[src/rtl/fp_mul_pipe_param_if.sv]
// Operand/result handshake bundle for the pipelined floating-point multiplier.
// The slave side is the multiplier; the master side feeds operands and drains results.
interface fp_mul_pipe_param_if #(
    parameter int EXP_W = 5,
    parameter int MAN_W = 10
);
    localparam int W = 1 + EXP_W + MAN_W;

    logic         in_valid;
    logic         in_ready;
    logic [W-1:0] a;
    logic [W-1:0] b;
    logic [1:0]   rnd_mode;
    logic         out_valid;
    logic         out_ready;
    logic [W-1:0] result;
    logic         overflow;
    logic         underflow;
    logic         invalid;
    logic         inexact;

    modport master (
        output in_valid, a, b, rnd_mode, out_ready,
        input  in_ready, out_valid, result, overflow, underflow, invalid, inexact
    );

    modport slave (
        input  in_valid, a, b, rnd_mode, out_ready,
        output in_ready, out_valid, result, overflow, underflow, invalid, inexact
    );
endinterface

[src/rtl/fp_mul_pipe_param.sv]
// Parametrised floating-point multiplier: decode/multiply, normalise, round/assemble.
// DAZ on inputs, FTZ on outputs, four rounding modes carried per operation.
module fp_mul_pipe_param #(
    parameter int EXP_W = 5,
    parameter int MAN_W = 10
) (
    input logic                clk,
    input logic                rst,
    fp_mul_pipe_param_if.slave io
);
    localparam int W  = 1 + EXP_W + MAN_W;
    localparam int PW = 2 * (MAN_W + 1);
    localparam int XW = EXP_W + 2;
    localparam logic signed [XW-1:0] BIAS    = XW'((1 << (EXP_W - 1)) - 1);
    localparam logic signed [XW-1:0] EXP_MAX = XW'((1 << EXP_W) - 1);
    localparam logic [EXP_W-1:0]     ONES    = '1;
    localparam logic [EXP_W-1:0]     ONES_M1 = ONES - 1'b1;
    localparam logic [W-1:0]         QNAN    = {1'b0, ONES, 1'b1, {(MAN_W-1){1'b0}}};

    function automatic logic round_inc(input logic [1:0] mode, input logic sign,
                                       input logic lsb, input logic g, input logic s);
        case (mode)
            2'b00:   round_inc = g & (s | lsb);
            2'b01:   round_inc = 1'b0;
            2'b10:   round_inc = ~sign & (g | s);
            default: round_inc = sign & (g | s);
        endcase
    endfunction

    function automatic logic [W-1:0] sat_result(input logic [1:0] mode, input logic sign);
        logic [W-1:0] inf_v;
        logic [W-1:0] max_v;
        inf_v = {sign, ONES, {MAN_W{1'b0}}};
        max_v = {sign, ONES_M1, {MAN_W{1'b1}}};
        case (mode)
            2'b00:   sat_result = inf_v;
            2'b01:   sat_result = max_v;
            2'b10:   sat_result = sign ? max_v : inf_v;
            default: sat_result = sign ? inf_v : max_v;
        endcase
    endfunction

    logic stall;
    assign stall       = io.out_valid & ~io.out_ready;
    assign io.in_ready = ~stall;

    // ---- stage 0: decode and multiply ----
    logic                    sa, sb, sx;
    logic [EXP_W-1:0]        ea, eb;
    logic [MAN_W-1:0]        fa, fb;
    logic                    nan_a, nan_b, inf_a, inf_b, zero_a, zero_b;
    logic                    spec_d, spec_inv_d;
    logic [W-1:0]            spec_res_d;
    logic [PW-1:0]           prod_d;
    logic signed [XW-1:0]    exp_d;

    assign {sa, ea, fa} = io.a;
    assign {sb, eb, fb} = io.b;
    assign sx     = sa ^ sb;
    assign nan_a  = (ea == ONES) & (|fa);
    assign nan_b  = (eb == ONES) & (|fb);
    assign inf_a  = (ea == ONES) & ~(|fa);
    assign inf_b  = (eb == ONES) & ~(|fb);
    assign zero_a = ~(|ea);
    assign zero_b = ~(|eb);
    assign prod_d = PW'({1'b1, fa}) * PW'({1'b1, fb});
    assign exp_d  = $signed({2'b00, ea}) + $signed({2'b00, eb}) - BIAS;

    always_comb begin
        spec_d     = 1'b1;
        spec_inv_d = 1'b0;
        spec_res_d = QNAN;
        if (nan_a | nan_b) begin
            spec_res_d = QNAN;
        end else if ((inf_a & zero_b) | (zero_a & inf_b)) begin
            spec_inv_d = 1'b1;
        end else if (inf_a | inf_b) begin
            spec_res_d = {sx, ONES, {MAN_W{1'b0}}};
        end else if (zero_a | zero_b) begin
            spec_res_d = {sx, {(W-1){1'b0}}};
        end else begin
            spec_d = 1'b0;
        end
    end

    logic                 vld_p0, sign_p0, spec_p0, spec_inv_p0;
    logic [1:0]           rnd_p0;
    logic [W-1:0]         spec_res_p0;
    logic signed [XW-1:0] exp_p0;
    logic [PW-1:0]        prod_p0;

    // ---- stage 1: normalise, split into kept fraction / guard / sticky ----
    logic [MAN_W-1:0]     frac_n;
    logic                 g_n, s_n;
    logic signed [XW-1:0] exp_n;

    always_comb begin
        if (prod_p0[PW-1]) begin
            frac_n = prod_p0[PW-2 -: MAN_W];
            g_n    = prod_p0[MAN_W];
            s_n    = |prod_p0[MAN_W-1:0];
            exp_n  = exp_p0 + XW'(1);
        end else begin
            frac_n = prod_p0[PW-3 -: MAN_W];
            g_n    = prod_p0[MAN_W-1];
            s_n    = |prod_p0[MAN_W-2:0];
            exp_n  = exp_p0;
        end
    end

    logic                 vld_p1, sign_p1, spec_p1, spec_inv_p1, g_p1, s_p1;
    logic [1:0]           rnd_p1;
    logic [W-1:0]         spec_res_p1;
    logic signed [XW-1:0] exp_p1;
    logic [MAN_W-1:0]     frac_p1;

    // ---- stage 2: round, classify range, assemble ----
    logic                 inc_r;
    logic [MAN_W:0]       frac_r;
    logic signed [XW-1:0] exp_r;
    logic [W-1:0]         res_d2;
    logic                 ovf_d2, unf_d2, inv_d2, inx_d2;

    always_comb begin
        inc_r  = round_inc(rnd_p1, sign_p1, frac_p1[0], g_p1, s_p1);
        frac_r = {1'b0, frac_p1} + (MAN_W+1)'(inc_r);
        // a fraction carry leaves the low bits zero, only the exponent moves
        exp_r  = frac_r[MAN_W] ? exp_p1 + XW'(1) : exp_p1;
        res_d2 = {sign_p1, exp_r[EXP_W-1:0], frac_r[MAN_W-1:0]};
        ovf_d2 = 1'b0;
        unf_d2 = 1'b0;
        inv_d2 = 1'b0;
        inx_d2 = g_p1 | s_p1;
        if (spec_p1) begin
            res_d2 = spec_res_p1;
            inv_d2 = spec_inv_p1;
            inx_d2 = 1'b0;
        end else if (exp_r >= EXP_MAX) begin
            res_d2 = sat_result(rnd_p1, sign_p1);
            ovf_d2 = 1'b1;
            inx_d2 = 1'b1;
        end else if (exp_r[XW-1] | ~(|exp_r)) begin
            res_d2 = {sign_p1, {(W-1){1'b0}}};
            unf_d2 = 1'b1;
            inx_d2 = 1'b1;
        end
    end

    logic         vld_p2, ovf_p2, unf_p2, inv_p2, inx_p2;
    logic [W-1:0] res_p2;

    always_ff @(posedge clk) begin
        if (!stall) begin
            sign_p0     <= sx;
            rnd_p0      <= io.rnd_mode;
            spec_p0     <= spec_d;
            spec_inv_p0 <= spec_inv_d;
            spec_res_p0 <= spec_res_d;
            exp_p0      <= exp_d;
            prod_p0     <= prod_d;
            sign_p1     <= sign_p0;
            rnd_p1      <= rnd_p0;
            spec_p1     <= spec_p0;
            spec_inv_p1 <= spec_inv_p0;
            spec_res_p1 <= spec_res_p0;
            exp_p1      <= exp_n;
            frac_p1     <= frac_n;
            g_p1        <= g_n;
            s_p1        <= s_n;
        end
    end

    always_ff @(posedge clk or posedge rst) begin
        if (rst) begin
            vld_p0 <= 1'b0;
            vld_p1 <= 1'b0;
            vld_p2 <= 1'b0;
            res_p2 <= '0;
            ovf_p2 <= 1'b0;
            unf_p2 <= 1'b0;
            inv_p2 <= 1'b0;
            inx_p2 <= 1'b0;
        end else if (!stall) begin
            vld_p0 <= io.in_valid;
            vld_p1 <= vld_p0;
            vld_p2 <= vld_p1;
            if (vld_p1) begin
                res_p2 <= res_d2;
                ovf_p2 <= ovf_d2;
                unf_p2 <= unf_d2;
                inv_p2 <= inv_d2;
                inx_p2 <= inx_d2;
            end
        end
    end

    assign io.out_valid = vld_p2;
    assign io.result    = res_p2;
    assign io.overflow  = ovf_p2;
    assign io.underflow = unf_p2;
    assign io.invalid   = inv_p2;
    assign io.inexact   = inx_p2;
endmodule

[src/flat_wrapper.sv]
// flat-port wrapper written by rule: the top's interface ports become plain ports
module fp_mul_pipe_param_flat 
#(
    parameter int EXP_W = 5,
    parameter int MAN_W = 10
)
  (clk, rst, io_in_valid, io_a, io_b, io_rnd_mode, io_out_ready, io_in_ready, io_out_valid, io_result, io_overflow, io_underflow, io_invalid, io_inexact);
  fp_mul_pipe_param_if #(.EXP_W(EXP_W), .MAN_W(MAN_W)) io_i ();
  input logic clk;
  input logic rst;
  input wire logic [$bits(io_i.in_valid)-1:0] io_in_valid;
  input wire logic [$bits(io_i.a)-1:0] io_a;
  input wire logic [$bits(io_i.b)-1:0] io_b;
  input wire logic [$bits(io_i.rnd_mode)-1:0] io_rnd_mode;
  input wire logic [$bits(io_i.out_ready)-1:0] io_out_ready;
  output wire logic [$bits(io_i.in_ready)-1:0] io_in_ready;
  output wire logic [$bits(io_i.out_valid)-1:0] io_out_valid;
  output wire logic [$bits(io_i.result)-1:0] io_result;
  output wire logic [$bits(io_i.overflow)-1:0] io_overflow;
  output wire logic [$bits(io_i.underflow)-1:0] io_underflow;
  output wire logic [$bits(io_i.invalid)-1:0] io_invalid;
  output wire logic [$bits(io_i.inexact)-1:0] io_inexact;
  assign io_i.in_valid = io_in_valid;
  assign io_i.a = io_a;
  assign io_i.b = io_b;
  assign io_i.rnd_mode = io_rnd_mode;
  assign io_i.out_ready = io_out_ready;
  assign io_in_ready = io_i.in_ready;
  assign io_out_valid = io_i.out_valid;
  assign io_result = io_i.result;
  assign io_overflow = io_i.overflow;
  assign io_underflow = io_i.underflow;
  assign io_invalid = io_i.invalid;
  assign io_inexact = io_i.inexact;
  fp_mul_pipe_param #(.EXP_W(EXP_W), .MAN_W(MAN_W)) u_core (.clk(clk), .rst(rst), .io(io_i));
endmodule
[config.mk]
export PLATFORM = asap7
export DESIGN_NAME = fp_mul_pipe_param_flat
export DESIGN_NICKNAME = d
export VERILOG_FILES = /design/src/rtl/fp_mul_pipe_param_if.sv /design/src/rtl/fp_mul_pipe_param.sv /design/src/flat_wrapper.sv
export SDC_FILE = /design/constraint.sdc
export NUM_CORES = 1
export LEC_CHECK = 0
export ABC_AREA = 1
export BUFFER_PORTS_ARGS = -buffer_cell BUFx2_ASAP7_75t_R
export CAP_MARGIN = 15
export CORE_ASPECT_RATIO = 1.5
export CORE_MARGIN = 1.2
export CORE_UTILIZATION = 30
export CORNER = BC
export DETAILED_ROUTE_END_ITERATION = 10
export GPL_TIMING_DRIVEN = 0
export HOLD_SLACK_MARGIN = 2.0
export PLACE_DENSITY = 0.53
export SLEW_MARGIN = 20
export SYNTH_ARGS = -nofsm -noshare
export SYNTH_HDL_FRONTEND = slang
export SYNTH_SLANG_ARGS = --single-unit
[constraint.sdc]
# times in ps, capacitances in fF
create_clock -name clk -period 1900 [get_ports clk]
set_input_delay 475 -clock clk [delete_from_list [all_inputs] [get_ports clk]]
set_output_delay 475 -clock clk [all_outputs]
set_load 1 [all_outputs]
[asap7_excerpts/config.mk]
# Some lines of asap7/config.mk
# The design's config.mk overrides what is set with ?=.
export DONT_USE_CELLS          = *x1p*_ASAP7* *xp*_ASAP7*
export DONT_USE_CELLS          += SDF* ICG*
export IO_PLACER_H             ?= M4
export IO_PLACER_V             ?= M5
export PLACE_DENSITY ?= 0.60
export MIN_ROUTING_LAYER       ?= M2
export MIN_CLK_ROUTING_LAYER   ?= M4
export MAX_ROUTING_LAYER       ?= M7
[asap7_excerpts/tech.lef]
# Some lines of asap7/lef/asap7_tech_1x_201209.lef
LAYER M2
  TYPE ROUTING ;
  DIRECTION HORIZONTAL ;
  WIDTH 0.018 ;
  PITCH 0.045 0.036 ;
END M2
LAYER M3
  TYPE ROUTING ;
  DIRECTION VERTICAL ;
  PITCH 0.036 ;
  WIDTH 0.018 ;
END M3
LAYER M4
  TYPE ROUTING ;
  DIRECTION HORIZONTAL ;
  PITCH 0.048 ;
  WIDTH 0.024 ;
END M4
LAYER M5
  TYPE ROUTING ;
  DIRECTION VERTICAL ;
  PITCH 0.048 ;
  WIDTH 0.024 ;
END M5
LAYER M6
  TYPE ROUTING ;
  DIRECTION HORIZONTAL ;
  PITCH 0.064 ;
  WIDTH 0.032 ;
END M6
LAYER M7
  TYPE ROUTING ;
  DIRECTION VERTICAL ;
  PITCH 0.064 ;
  WIDTH 0.032 ;
  TYPE ROUTING ;
  DIRECTION VERTICAL ;
END M7
# Some lines of asap7/lef/asap7sc7p5t_28_R_1x_220121a.lef
SITE asap7sc7p5t
  CLASS CORE ;
  SIZE 0.054 BY 0.270 ;
END asap7sc7p5t
[asap7_excerpts/setRC.tcl]
# Some lines of asap7/setRC.tcl
# Resistance in kohm and capacitance in fF, per um of wire. Final timing uses extracted values instead.
set_layer_rc -layer M2 -resistance 4.62311E-02 -capacitance 1.84542E-01
set_layer_rc -layer M3 -resistance 3.63251E-02 -capacitance 1.53955E-01
set_layer_rc -layer M4 -resistance 2.03083E-02 -capacitance 1.89434E-01
set_layer_rc -layer M5 -resistance 1.93005E-02 -capacitance 1.71593E-01
set_layer_rc -layer M6 -resistance 1.18619E-02 -capacitance 1.76146E-01
set_layer_rc -layer M7 -resistance 1.25311E-02 -capacitance 1.47030E-01
set_wire_rc -signal -resistance 3.23151E-02 -capacitance 1.73323E-01
set_wire_rc -clock -resistance 5.13971E-02 -capacitance 1.44549E-01
[asap7_excerpts/cells.lib]
/* Parts of the Liberty data used for synthesis and timing (excerpt, values as in the source).
   Cells: for some kinds of gate, the type with the most total area after synthesis of run 1. It
   also covers part of the worst setup path after synthesis of run 1. Some of that path's arcs have
   their delay table, with only the index points near the path's slews and loads. Units and nominal
   conditions, the same in each file, are given once. Other cells, attributes and tables are
   omitted. */
/* asap7/lib/NLDM/asap7sc7p5t_INVBUF_RVT_FF_nldm_220122.lib.gz */
library (asap7sc7p5t_INVBUF_RVT_FF_nldm_211120) {
  delay_model : table_lookup;
  capacitive_load_unit (1,ff);
  leakage_power_unit : "1pW";
  time_unit : "1ps";
  voltage_unit : "1V";
  nom_temperature : 0;
  nom_voltage : 0.77;
  operating_conditions (PVT_0P77V_0C) {
    process : 1;
    temperature : 0;
    voltage : 0.77;
  }
  lu_table_template (delay_template_7x7_x1) {
    variable_1 : input_net_transition;
    variable_2 : total_output_net_capacitance;
  }
  cell (BUFx2_ASAP7_75t_R) {
    area : 0.0729;
    pin (Y) {
      direction : output;
      function : "A";
      max_capacitance : 92.16;
      timing () {
        related_pin : "A";
        timing_sense : positive_unate;
        timing_type : combinational;
        cell_rise (delay_template_7x7_x1) {
          index_1 ("20, 40");
          index_2 ("5.76, 11.52, 23.04");
          values ( \
            "23.4934, 31.2509, 46.5124", \
            "27.2907, 35.1222, 50.3904" \
          );
        }
      }
    }
    pin (A) {
      direction : input;
      capacitance : 0.577042;
      rise_capacitance : 0.577042;
      fall_capacitance : 0.576706;
    }
  }
  cell (INVx1_ASAP7_75t_R) {
    area : 0.04374;
    pin (Y) {
      direction : output;
      function : "!A";
      max_capacitance : 46.08;
      timing () {
        related_pin : "A";
        timing_sense : negative_unate;
        timing_type : combinational;
        cell_rise (delay_template_7x7_x1) {
          index_1 ("20, 40, 80");
          index_2 ("2.88, 5.76, 11.52");
          values ( \
            "16.0743, 23.6779, 38.7117", \
            "21.4407, 30.6086, 45.8807", \
            "28.861, 41.2033, 59.6935" \
          );
        }
      }
    }
    pin (A) {
      direction : input;
      capacitance : 0.683716;
      rise_capacitance : 0.683678;
      fall_capacitance : 0.683716;
    }
  }
}
/* asap7/lib/NLDM/asap7sc7p5t_SIMPLE_RVT_FF_nldm_211120.lib.gz */
library (asap7sc7p5t_SIMPLE_RVT_FF_nldm_250407) {
  lu_table_template (delay_template_7x7) {
    variable_1 : input_net_transition;
    variable_2 : total_output_net_capacitance;
  }
  cell (FAx1_ASAP7_75t_R) {
    area : 0.20412;
    cell_leakage_power : 145.43;
    leakage_power () {
      value : 145.43;
    }
    pin (CON) {
      direction : output;
      function : "(!A * !B) + (!A * !CI) + (!B * !CI)";
      max_capacitance : 46.08;
    }
    pin (SN) {
      direction : output;
      function : "(A * B * !CI) + (A * !B * CI) + (!A * B * CI) + (!A * !B * !CI)";
      max_capacitance : 46.08;
    }
    pin (A) {
      direction : input;
      capacitance : 2.04328;
      rise_capacitance : 2.04328;
      fall_capacitance : 2.0414;
    }
    pin (B) {
      direction : input;
      capacitance : 2.24198;
      rise_capacitance : 2.23871;
      fall_capacitance : 2.24198;
    }
    pin (CI) {
      direction : input;
      capacitance : 1.65129;
      rise_capacitance : 1.64904;
      fall_capacitance : 1.65129;
    }
  }
  cell (NOR2x1_ASAP7_75t_R) {
    area : 0.08748;
    pin (Y) {
      direction : output;
      function : "(!A * !B)";
      max_capacitance : 46.08;
      timing () {
        related_pin : "B";
        timing_sense : negative_unate;
        timing_type : combinational;
        cell_fall (delay_template_7x7) {
          index_1 ("5, 10");
          index_2 ("5.76, 11.52, 23.04");
          values ( \
            "17.8188, 31.1867, 57.8425", \
            "19.3799, 32.7821, 59.4597" \
          );
        }
      }
    }
    pin (A) {
      direction : input;
      capacitance : 1.08944;
      rise_capacitance : 1.05275;
      fall_capacitance : 1.08944;
    }
    pin (B) {
      direction : input;
      capacitance : 1.10419;
      rise_capacitance : 1.10419;
      fall_capacitance : 1.10223;
    }
  }
  cell (XOR2x2_ASAP7_75t_R) {
    area : 0.16038;
    cell_leakage_power : 157.72;
    leakage_power () {
      value : 157.72;
    }
    pin (Y) {
      direction : output;
      function : "(A * !B) + (!A * B)";
      max_capacitance : 92.16;
    }
    pin (A) {
      direction : input;
      capacitance : 0.995826;
      rise_capacitance : 0.918719;
      fall_capacitance : 0.995826;
    }
    pin (B) {
      direction : input;
      capacitance : 1.08174;
      rise_capacitance : 1.08174;
      fall_capacitance : 1.0752;
    }
  }
}
/* asap7/lib/NLDM/asap7sc7p5t_SEQ_RVT_FF_nldm_220123.lib */
library (asap7sc7p5t_SEQ_RVT_FF_nldm_220123) {
  cell (DFFHQNx1_ASAP7_75t_R) {
    area : 0.2916;
    leakage_power () {
      value : 150.698;
    }
    pin (QN) {
      direction : output;
      function : "IQN";
      max_capacitance : 46.08;
    }
    pin (CLK) {
      direction : input;
      capacitance : 0.52201;
      rise_capacitance : 0.517449;
      fall_capacitance : 0.52201;
    }
    pin (D) {
      direction : input;
      capacitance : 0.62135;
      rise_capacitance : 0.62135;
      fall_capacitance : 0.619256;
    }
    ff (IQN,IQNN) {
      clocked_on : "CLK";
      next_state : "!D";
    }
  }
}
# ---- Word-level counts from Yosys, hierarchy flattened
# Index checks and enable logic that the tools add are counted.
dict set report word_totals {
  reg_bits 113
  input_bits 38
  out_inout_bits 22
}
dict set report classes {
  order_cmp 1
  n_reduce_logical 11
  bitwise_logic 26
  n_mul 1
  muxes 25
  n_addsub 5
  n_eq_ne 4
}
# cell count
set ops {}
lappend ops {{16-bit 2-to-1 mux} 6}
lappend ops {{16-bit one-hot mux with 3 select lines} 1}
lappend ops {{10-bit OR reduction} 3}
lappend ops {{11-bit by 11-bit multiplier with 22-bit output} 1}
lappend ops {{15-bit 2-to-1 mux} 1}
lappend ops {{7-bit by 2-bit adder with 7-bit output (second input constant)} 2}
lappend ops {{7-bit 2-to-1 mux} 2}
lappend ops {{1-bit 2-to-1 mux} 13}
lappend ops {{10-bit by 1-bit adder with 11-bit output} 1}
lappend ops {{1-bit bitwise AND} 10}
lappend ops {{5-bit equality test (second input constant)} 2}
lappend ops {{10-bit 2-to-1 mux} 1}
lappend ops {{5-bit OR reduction} 2}
lappend ops {{9-bit OR reduction} 1}
lappend ops {{1-bit inverter} 8}
lappend ops {{7-bit by 6-bit greater-or-equal comparator with 1-bit output (second input constant)} 1}
lappend ops {{1-bit bitwise OR} 7}
lappend ops {{7-bit OR reduction} 1}
lappend ops {{7-bit by 5-bit subtractor with 7-bit output (second input constant)} 1}
lappend ops {{5-bit by 5-bit adder with 6-bit output} 1}
lappend ops {{1-bit one-hot mux with 3 select lines} 1}
lappend ops {{3-bit OR reduction} 1}
lappend ops {{2-bit by 1-bit equality test with 1-bit output (second input constant)} 1}
lappend ops {{2-bit equality test (second input constant)} 1}
lappend ops {{other kinds (4)} 4}

# ---- Depth between registers and ports, before layout
# Gate-level depths: netlist of run 1.
dict set report logic_depth {
  depth_word 11
  ltp_mapped 24
  mapped_depth_nobuf 24
}

# ---- Worst setup path before layout of run 1
# No wires, ideal clock.
dict set report synth_path {
  path_kind {input-to-output}
  from {in io_out_ready}
  to {out io_in_ready}
  slack_ps 855.2
  cell_stages 4
  n_path_buf 2
  t_arrival_ps 569.8
  path_cell_list {NOR2x1 > INVx1 > BUFx2 > BUFx2}
}
dict set report synth_via {
  elab_chain_len 3
}
# item line_no
set synth_rtl {}
lappend synth_rtl {{start: declaration} flat_wrapper.sv:15} ;# input wire logic [$bits(io_i.out_ready)-1:0] io_out_ready;
lappend synth_rtl {{1-bit inverter} fp_mul_pipe_param.sv:44} ;# assign stall = io.out_valid & ~io.out_ready;
lappend synth_rtl {{1-bit bitwise AND} fp_mul_pipe_param.sv:44}
lappend synth_rtl {{1-bit inverter (no line)} n/a}
lappend synth_rtl {{end: declaration} flat_wrapper.sv:16} ;# output wire logic [$bits(io_i.in_ready)-1:0] io_in_ready;
# No other way between the ends.

# ---- Worst setup path after layout of run 1
# Ends and elaborated chain as after synthesis.

# ---- Cells and area after synthesis of run 1, for the excerpt's cell types
# lib_cell count area_um2
set synth_cells_by_type {}
lappend synth_cells_by_type {DFFHQNx1 64 18.662}
lappend synth_cells_by_type {FAx1 77 15.717}
lappend synth_cells_by_type {XOR2x2 70 11.227}
lappend synth_cells_by_type {INVx1 196 8.573}
lappend synth_cells_by_type {NOR2x1 75 6.561}
lappend synth_cells_by_type {BUFx2 36 2.624}
lappend synth_cells_by_type {{other types (33)} 486 57.781}
lappend synth_cells_by_type {{all cells} 1004 121.145}

# ---- Cell delays on the worst setup path before layout of run 1
# No wires, ideal clock.
dict set report synth_launch {
  path_kind {input-to-output}
  input_arrival_ps 475.0
}
# lib_cell pins edge_in_out in_slew_ps load_fF cell_delay_ps
set synth_arcs {}
lappend synth_arcs {NOR2x1 B->Y rise->fall 0.0 6.53 18.0}
lappend synth_arcs {INVx1 A->Y fall->rise 37.5 2.94 21.0}
lappend synth_arcs {BUFx2 A->Y rise->rise 26.3 5.94 24.9}
lappend synth_arcs {BUFx2 A->Y rise->rise 20.8 11.14 30.9}
dict set report synth_path_end {
  t_arrival_ps 569.8
  required_time_ps 1425.0
  slack_ps 855.2
}

==> results of run 1 <==
metrics by stage:
step                      util, %  instances  instance area, sq um
after floorplan                 -       1026                 122.1
after global placement      33.11       1265                 131.7
after detailed placement    33.11       1265                 131.7
after CTS                   33.89       1281                 134.8
after global routing        33.89       1281                 134.8
final                       33.89       1281                 134.8
flip-flops by register name, indices dropped and copies added (netlist names), 2 cells and up:
register and cells:
u_core.prod_p0 22, u_core.exp_p1 7, u_core.io.result 16, u_core.exp_p0 7, u_core.spec_res_p1 3, u_core.spec_res_p0 3
u_core.rnd_p1 2, u_core.frac_p1 10, u_core.rnd_p0 2
worst max-delay path: cells and delay by family:
kind          cells  cell delay (ps)
buf+inv           5              126
simple gates      1               26
per-layer routing:
layer	share of wire, %	global-route usage [%]
M7	0	0
M6	0	0
M5	1.9	1.289
M4	4.2	0.9253
M3	57	13.50
M2	37	11.82
worst min-delay path by stage:
stage                                  from                end  depth (start not counted)
final                     u_core.prod_p0[4]  u_core.prod_p0[4]                          1
after global routing      u_core.prod_p0[5]  u_core.prod_p0[5]                          1
after CTS                 u_core.prod_p0[4]  u_core.prod_p0[4]                          1
after detailed placement  u_core.prod_p0[4]  u_core.prod_p0[4]                          1
after global placement    u_core.prod_p0[5]  u_core.prod_p0[5]                          1
after floorplan           u_core.prod_p0[4]  u_core.prod_p0[4]                          1
kinds of logic (layout without fill, tap and decap cells):
group	after synthesis	after routing	synth area share [%]
and+or+nand+nor	324	324	25.98
xor gates and xnor gates	86	86	11.39
adders and majority gates	81	81	13.41
buffers and inverters	236	311	9.508
other	1	23	0.03611
DFF	87	87	22.60
AOI/OAI and AO/OA	189	189	17.08
power breakdown:
part	internal, mW	total, mW	switching [mW]	leakage (nW)
clock network	0.0414	0.0686	0.0272	2.84
logic	0.229	0.461	0.231	70.6
registers	0.121	0.146	0.0244	12.3
layout make-up:
cell class / count / area (sq um)
clock buffer: 13 / 2.799
buffer: 37 / 2.770
multi-input combinational: 680 / 82.20
tap: 180 / 5.249
fill: 2005 / 262.8
inverter: 199 / 8.748
timing repair buffer: 59 / 4.301
clock inverter: 3 / 0.3062
tie: 23 / 1.006
sequential: 87 / 27.38
synth_stat cells:
cell type / number / area share, %
INVx1: 196 / 7.1
AND2x2: 114 / 8.2
FAx1: 77 / 13
NOR2x1: 75 / 5.4
NAND2x1: 73 / 5.3
XOR2x2: 70 / 9.3
DFFHQNx1: 64 / 15
AO21x1: 63 / 4.5
AOI21x1: 36 / 3.5
BUFx2: 36 / 2.2
OAI21x1: 28 / 2.7
DFFASRHQNx1: 23 / 7.2
OA21x2: 21 / 1.8
XNOR2x2: 16 / 2.1
AND3x1: 14 / 1.0
AOI22x1: 14 / 1.7
AO32x1: 9 / 0.87
OAI22x1: 7 / 0.84
OR2x2: 7 / 0.51
AND5x1: 6 / 0.58
OR4x1: 6 / 0.51
NAND3x1: 5 / 0.66
NOR3x2: 5 / 1.2
MAJx2: 4 / 0.43
NAND3x2: 4 / 0.96
NOR2x2: 4 / 0.48
OA211x2: 4 / 0.39
OA22x2: 4 / 0.48
INVx2: 3 / 0.14
NAND2x2: 3 / 0.36
OR3x1: 3 / 0.22
AO22x1: 2 / 0.22
NOR3x1: 2 / 0.26
AND2x4: 1 / 0.12
AO221x1: 1 / 0.12
BUFx6f: 1 / 0.12
OR4x2: 1 / 0.096
OR5x1: 1 / 0.096
TIEHIx1: 1 / 0.036
==> reports/metrics.yaml, run 1 <==
outcome: "completed"
insertion_delay_ps: 43
worstPathCellList: "BUFx2, NOR2x1, INVx1, BUFx2, BUFx2, BUFx2"
cp_slowest_cell: "BUFx2"
r2r-start: "u_core.rnd_p1[0]"
wl_m2_microns: 854
rows: 90
r2r-end: "u_core.io.result[10]"
port_buffers: 59
power_density_nw_per_um2: 5011
timing.final.crit_share_pct: 58.33
critPathKind: "primary input to output port"
finalPower_mw: 0.6752
cts_resized: 0
root_buffer: "BUFx8"
r2r_slack_ps: 1554
worst_ir_drop_vdd_v: 0.001679
relSlewSlack_pct: 53.38
critical_path.max_fanout: 10
path_clk_slew_ps: 15
final_antenna_net_count: 0
hold_viol: 0
yosysSeqAreaShare_pct: 22.60
synth-seq-cells: 87
finClkSkew_ps: 3.366
grt_pass1_wl_mm: 3.779
route.m3.wl_mm: 1.321
synth_cell_types: 39
drtIter0Drc: 122
drt-vias-per-instance: 5.970
htreeDepth: 3
core_area_sq_um: 397.6
syn-cell-area_sq_um: 121.1
pin_count: 60
nNetsFinal: 1211
critPathLaunchType: "primary input"
crit_end: "io_in_ready"
area_growth_pct: 11.24
place_ws_ps: 790.5
cp.required_ps: 1425
die_w_microns: 18.81
avgSynthCellArea_sq_um: 0.1207
startpoint: "io_out_ready"
crit_arrival_ps: 633
timing.hold.ws_ps: 34.78
cts_tree: "built"
end_kind: "output port"
drc: 0
p_leak_nw: 85.79
cts_made_buffers: 9
setup-tns-final_ps: 0
die-height_microns: 27.01
diodes: 0
cpPeakStageDelay_ps: 36
mostFrequentLayoutCells: "INVx1 (196), AND2x2 (114), BUFx2 (95)"
final_common_cell: "INVx1"
wl_per_cell_microns: 1.809
gp_congestion: 0.5102
dr.pass1.iters: 4
finalSetupViolations: 0
max_freq_mhz: 902.3
routed-via-count: 7648
wl_mm: 2.317
max-cap-violations: 0
synth_cells: 1004
start_util_pct: 30.47
cts_sinks: 87
fin_crit_ps: 1108
cts_buffer_depth: 2
tightest_slew_ps: 149.2
cts_hold_buffers: 0
maxSlewViolCount: 0
overflow: 0
grt_max_degree: 24
yosysWarnings: 1
hpwl_mm: 2.005
rsz0062_at_grt: "false"
wl_m4_microns: 98
grt_pass1_vias: 7633
grt_usage_pct: 5.763
drive_gt1_share_pct: 33.88
hp-class: "flop to flop"
crit_top_cell: "BUFx2"
reg2regPathDepth: 15
timing.final.ws_setup_ps: 791.8
die-area_sq_um: 508.0
post_cts.repair.setup_buffers: 0
Note: power is estimated with default switching activity, not from simulation.
==> inputs of run 2 (changes only) <==
--- a/config.mk
+++ b/config.mk
@@ -15,7 +15,7 @@
 export DETAILED_ROUTE_END_ITERATION = 10
 export GPL_TIMING_DRIVEN = 0
 export HOLD_SLACK_MARGIN = 2.0
-export PLACE_DENSITY = 0.53
+export PLACE_DENSITY = 0.55
 export SLEW_MARGIN = 20
 export SYNTH_ARGS = -nofsm -noshare
 export SYNTH_HDL_FRONTEND = slang
==> constraint.sdc (replaced) <==
# times in ps, capacitances in fF
create_clock -name clk -period 1000 [get_ports clk]
set_input_delay 250 -clock clk [delete_from_list [all_inputs] [get_ports clk]]
set_output_delay 250 -clock clk [all_outputs]
set_load 1 [all_outputs]
==> reports/metrics.yaml, run 2 (synthesized netlist as in run 1, its figures left out) <==
outcome: "completed"
min_to: "u_core.prod_p0[4]"
route.m3.wl_mm: 1.275  # -3.5%
post_cts.repair.setup_buffers: 0  # unchanged
critPathLaunchType: "primary input"
die-area_sq_um: 508.0  # unchanged
regMostFlops: "u_core.prod_p0"
grt_usage_pct: 5.656  # -0.11 points
grt_pass1_wl_mm: 3.736  # -1.1%
timing.hold.ws_ps: 34.99  # +0.2063 ps
overflow: 0  # unchanged
critPathKind: "primary input to flop"
final_core_util_pct: 33.74  # -0.16 points
cts_resized: 0  # unchanged
finalPower_mw: 1.253  # +86%
relSlewSlack_pct: 54.75  # +1.4 points
final_antenna_net_count: 0  # unchanged
largest_reg_flops: 22  # unchanged
min_path_cells: 1  # unchanged
wl_m4_microns: 113  # +15%
end_kind: "flop"
hp-class: "flop to flop"
hold_start: "u_core.prod_p0[4]"
port_buffers: 59  # unchanged
dr.pass1.iters: 4  # unchanged
insertion_delay_ps: 42  # about the same
diodes: 0  # unchanged
gp_congestion: 0.5115  # +0.25%
timing.final.ws_setup_ps: 237.0  # -554.8 ps
worst_ir_drop_vdd_v: 0.002783  # +66%
root_buffer: "BUFx8"
postPlaceCellArea_sq_um: 131.7  # unchanged
tightest_slew_ps: 144.8  # -4.401 ps
start_util_pct: 30.47  # unchanged
die-height_microns: 27.01  # unchanged
area_growth_pct: 10.72
finClkSkew_ps: 2.894  # -0.4718 ps
timing.final.crit_share_pct: 76.30
wl_mm: 2.269  # -2.1%
cts_buffer_depth: 2  # unchanged
r2r-start: "u_core.rnd_p1[0]"
rsz0062_at_grt: "false"
maxSlewViolCount: 0  # unchanged
mostFrequentLayoutCells: "INVx1 (196), AND2x2 (114), BUFx2 (95)"
cts_made_buffers: 9  # unchanged
final_cell_count_no_fill: 1281  # unchanged
cts_tree: "built"
grt_max_degree: 24  # unchanged
reg2regPathDepth: 15  # unchanged
drive_gt1_share_pct: 33.88  # unchanged
drt-vias-per-instance: 5.954  # -0.27%
critical_path.max_fanout: 10  # unchanged
setup-tns-final_ps: 0  # unchanged
wl_per_cell_microns: 1.771  # -2.1%
drtIter0Drc: 144  # +18%
hold_viol: 0  # unchanged
cts_hold_buffers: 0  # unchanged
nNetsFinal: 1211  # unchanged
final_area_sq_um: 134.1  # -0.47%
htreeDepth: 3  # unchanged
r2r-end: "u_core.io.result[10]"
rows: 90  # unchanged
wl_m2_microns: 835  # -2.2%
final_common_cell: "INVx1"
max-cap-violations: 0  # unchanged
finalSetupViolations: 0  # unchanged
core_area_sq_um: 397.6  # unchanged
cp.required_ps: 1031  # -394 ps
fin_crit_ps: 763.0
max_freq_mhz: 1311
crit_arrival_ps: 794  # +161 ps
die_w_microns: 18.81  # unchanged
hpwl_mm: 1.981  # -1.2%
place_ws_ps: 186.5  # -604.0 ps
r2r_slack_ps: 653  # -901 ps
grt_pass1_vias: 7683  # +0.66%
numPlacedInstances: 1265  # unchanged
path_clk_slew_ps: 15  # about the same
pin_count: 60  # unchanged
routed-via-count: 7627  # -0.27%
cts_sinks: 87  # unchanged
power_density_nw_per_um2: 9339  # +86%
drc: 0  # unchanged
p_leak_nw: 84.86  # -1.1%
[run 2: cell count changes in the layout (fill, tap and decap cells not counted)]
cell / change
BUFx12: -1
BUFx24: -2
BUFx4f: -1
BUFx8: +1
CKINVDCx5p33: +1
INVx3: +3
INVx6: -1
[run 2: worst max-delay path: stages]
cell,delay [ps]
BUFx2,17
BUFx2,29
NAND2x1,21
FAx1,52
FAx1,40
INVx1,15
FAx1,53
FAx1,61
FAx1,71
XNOR2x2,30
INVx1,8
AND2x2,15
AO221x1,23
AO21x1,24
AOI21x1,15
OAI21x1,12
NAND2x1,11
AOI21x1,8
XOR2x2,22
AOI21x1,9
[run 2: where the power goes]
group | switching (mW) | internal, mW
sequential | 0.0465 | 0.231
clock | 0.0506 | 0.0491
combinational | 0.440 | 0.436
total | 0.537 | 0.716
[run 2: cell type report]
type / count / area [sq um]
Fill cell: 2016 / 263.5
Multi-Input combinational cell: 680 / 82.20
Sequential cell: 87 / 27.38
Inverter: 199 / 8.748
Tap cell: 180 / 5.249
Timing Repair Buffer: 59 / 4.301
Buffer: 37 / 2.770
Clock buffer: 10 / 1.750
Tie cell: 23 / 1.006
Clock inverter: 6 / 0.7290
[run 2: metal layers]
metal / GRT usage, % / share of wire, %
M7: 0 / 0
M6: 0 / 0
M5: 1.250 / 2.0
M4: 0.7931 / 5.0
M3: 13.17 / 56
M2: 11.82 / 37
[run 2: worst max path at each step]
stage / from / depth (start not counted) / to
floorplan: io_b[9] / 19 / u_core.prod_p0[20]
global placement: io_b[9] / 20 / u_core.prod_p0[20]
detailed placement: io_b[9] / 20 / u_core.prod_p0[20]
CTS: io_b[9] / 20 / u_core.prod_p0[20]
global route: io_b[9] / 20 / u_core.prod_p0[20]
finish: io_b[9] / 20 / u_core.prod_p0[20]
==> inputs of run 3 (changes only) <==
==> constraint.sdc (replaced) <==
# times in ps, capacitances in fF
create_clock -name clk -period 620 [get_ports clk]
set_input_delay 155 -clock clk [delete_from_list [all_inputs] [get_ports clk]]
set_output_delay 155 -clock clk [all_outputs]
set_load 1 [all_outputs]
==> reports/metrics.yaml, run 3 (synthesized netlist as in run 1, its figures left out) <==
fillCellCount: 1967  # -2.4%
grt_pass1_wl_mm: 3.776  # +1.1%
cts_made_buffers: 9  # unchanged
mostFrequentLayoutCells: "INVx1 (194), AND2x2 (104), BUFx2 (77), FAx1 (77), NOR2x1 (75)"
drc: 0  # unchanged
p_leak_nw: 89.77  # +5.8%
drive_gt1_share_pct: 35.90  # +2.0 points
cts_tree: "built"
final_core_util_pct: 34.87  # +1.1 points
r2r_slack_ps: 274  # -379 ps
path_clk_slew_ps: 14  # about the same
die_w_microns: 18.81  # unchanged
outcome: "completed"
largest_reg_flops: 22  # unchanged
end_kind: "flop"
worst_ir_drop_vdd_v: 0.005088  # +83%
timing.hold.ws_ps: 35.07  # +0.08120 ps
hold_viol: 0  # unchanged
cts_sinks: 87  # unchanged
nNetsFinal: 1238  # +2.2%
wl_per_cell_microns: 1.739  # -1.8%
critPathLaunchType: "primary input"
start_util_pct: 30.47  # unchanged
die-height_microns: 27.01  # unchanged
drt-vias-per-instance: 5.869  # -1.4%
drtIter0Drc: 126  # -13%
port_buffers: 59  # unchanged
grt_usage_pct: 5.708  # +0.052 points
relSlewSlack_pct: 54.05  # -0.70 points
cts_hold_buffers: 0  # unchanged
routed-via-count: 7677  # +0.66%
core_area_sq_um: 397.6  # unchanged
pin_count: 60  # unchanged
critical_path.max_fanout: 10  # unchanged
tightest_slew_ps: 147.0  # +2.249 ps
die-area_sq_um: 508.0  # unchanged
hpwl_mm: 1.984  # +0.17%
regMostFlops: "u_core.prod_p0"
max-cap-violations: 0  # unchanged
wl_mm: 2.274  # +0.22%
dr.pass1.iters: 3  # -1
final_common_cell: "INVx1"
max_freq_mhz: 1673
htreeDepth: 3  # unchanged
rows: 90  # unchanged
finClkSkew_ps: 2.527  # -0.3669 ps
timing.final.crit_share_pct: 96.40
overflow: 0  # unchanged
timing.final.ws_setup_ps: 22.30  # -214.7 ps
maxSlewViolCount: 0  # unchanged
diodes: 0  # unchanged
insertion_delay_ps: 41  # about the same
grt_pass1_vias: 7687  # +0.052%
crit_arrival_ps: 629  # -165 ps
finalSetupViolations: 0  # unchanged
area_growth_pct: 14.45
hp-class: "flop to flop"
grt_max_degree: 24  # unchanged
final_antenna_net_count: 0  # unchanged
cts_buffer_depth: 2  # unchanged
gp_congestion: 0.5238  # +2.4%
fin_crit_ps: 597.7
cp.required_ps: 651  # -380 ps
critPathKind: "primary input to flop"
place_ws_ps: -63.46  # -249.9 ps
root_buffer: "BUFx8"
power_density_nw_per_um2: 15410  # +65%
run 3: cell types whose count changed in the layout (fill, tap and decap cells not counted), moves of 7 or more:
cell,before,now
BUFx3,0,39
BUFx2,95,77
AND2x2,114,104
AND2x4,1,11
BUFx6f,1,8
run 3: cell type report:
class                      count  area, sq um  share of cell area [%]
clock inverter                 1      0.07290                 0.05258
inverter                     199        8.777                   6.330
buffer                        30        2.931                   2.114
clock buffer                  15        2.901                   2.093
multi-input combinational    680        82.92                   59.80
sequential                    87        27.38                   19.75
timing repair buffer          93        7.421                   5.352
tap                          180        5.249                   3.785
tie                           23        1.006                  0.7256
run 3: path summary, 6_finish.rpt:
| kind | depth (start not counted) | end | start |
|---|---|---|---|
| min in group asynchronous | 2 | u_core.io.result[3] | rst |
| max in group asynchronous | 2 | u_core.vld_p0 | rst |
| min reg2reg | 1 | u_core.prod_p0[5] | u_core.prod_p0[5] |
| max | 22 | u_core.prod_p0[20] | io_b[6] |
| max reg2reg | 15 | u_core.io.result[10] | u_core.rnd_p1[0] |
| min | 1 | u_core.prod_p0[5] | u_core.prod_p0[5] |
run 3: per-stage QoR:
step                      setup TNS [ps]  power, mW  cells  area, sq um
after floorplan                        0      1.756   1026        123.3
after global placement            -305.6      1.879   1265        132.8
after detailed placement          -339.3      1.887   1265        132.8
after CTS                         -1.317      2.113   1287        136.3
after global routing             -0.5719      2.227   1308        138.7
final                                  0      2.136   1308        138.7
run 3: worst max-delay path, cell delays in order:
cell	delay (ps)
BUFx2	13
BUFx3	21
AND2x4	20
FAx1	28
INVx1	14
FAx1	30
INVx1	16
FAx1	51
FAx1	58
FAx1	43
BUFx3	19
XNOR2x2	20
INVx1	8
AND2x2	15
AO221x1	22
AO21x2	21
AOI21x1	12
OAI21x1	11
NAND2x1	10
AOI21x1	8
XOR2x2	22
AOI21x1	9
run 3: metal layers:
layer	track usage, %	up-vias	wire length, microns
M4	0.8553	27	96
M2	11.64	4322	825
M3	13.60	184	1312
M1	-	3144	-
M7	0	-	0
M6	0	0	0
M5	1.103	0	38
run 3: timing repair:
action                     CTS  global route
gates cloned                 0             1
setup buffers                6            27
pin swaps                    5            23
setup endpoints to repair    3             4
gates resized for setup      0            16
run 3: power by group:
| part | total [mW] | switching, mW | internal, mW |
|---|---|---|---|
| Clock | 0.202 | 0.0754 | 0.126 |
| Combinational | 1.49 | 0.723 | 0.763 |
| Sequential | 0.448 | 0.0753 | 0.373 |
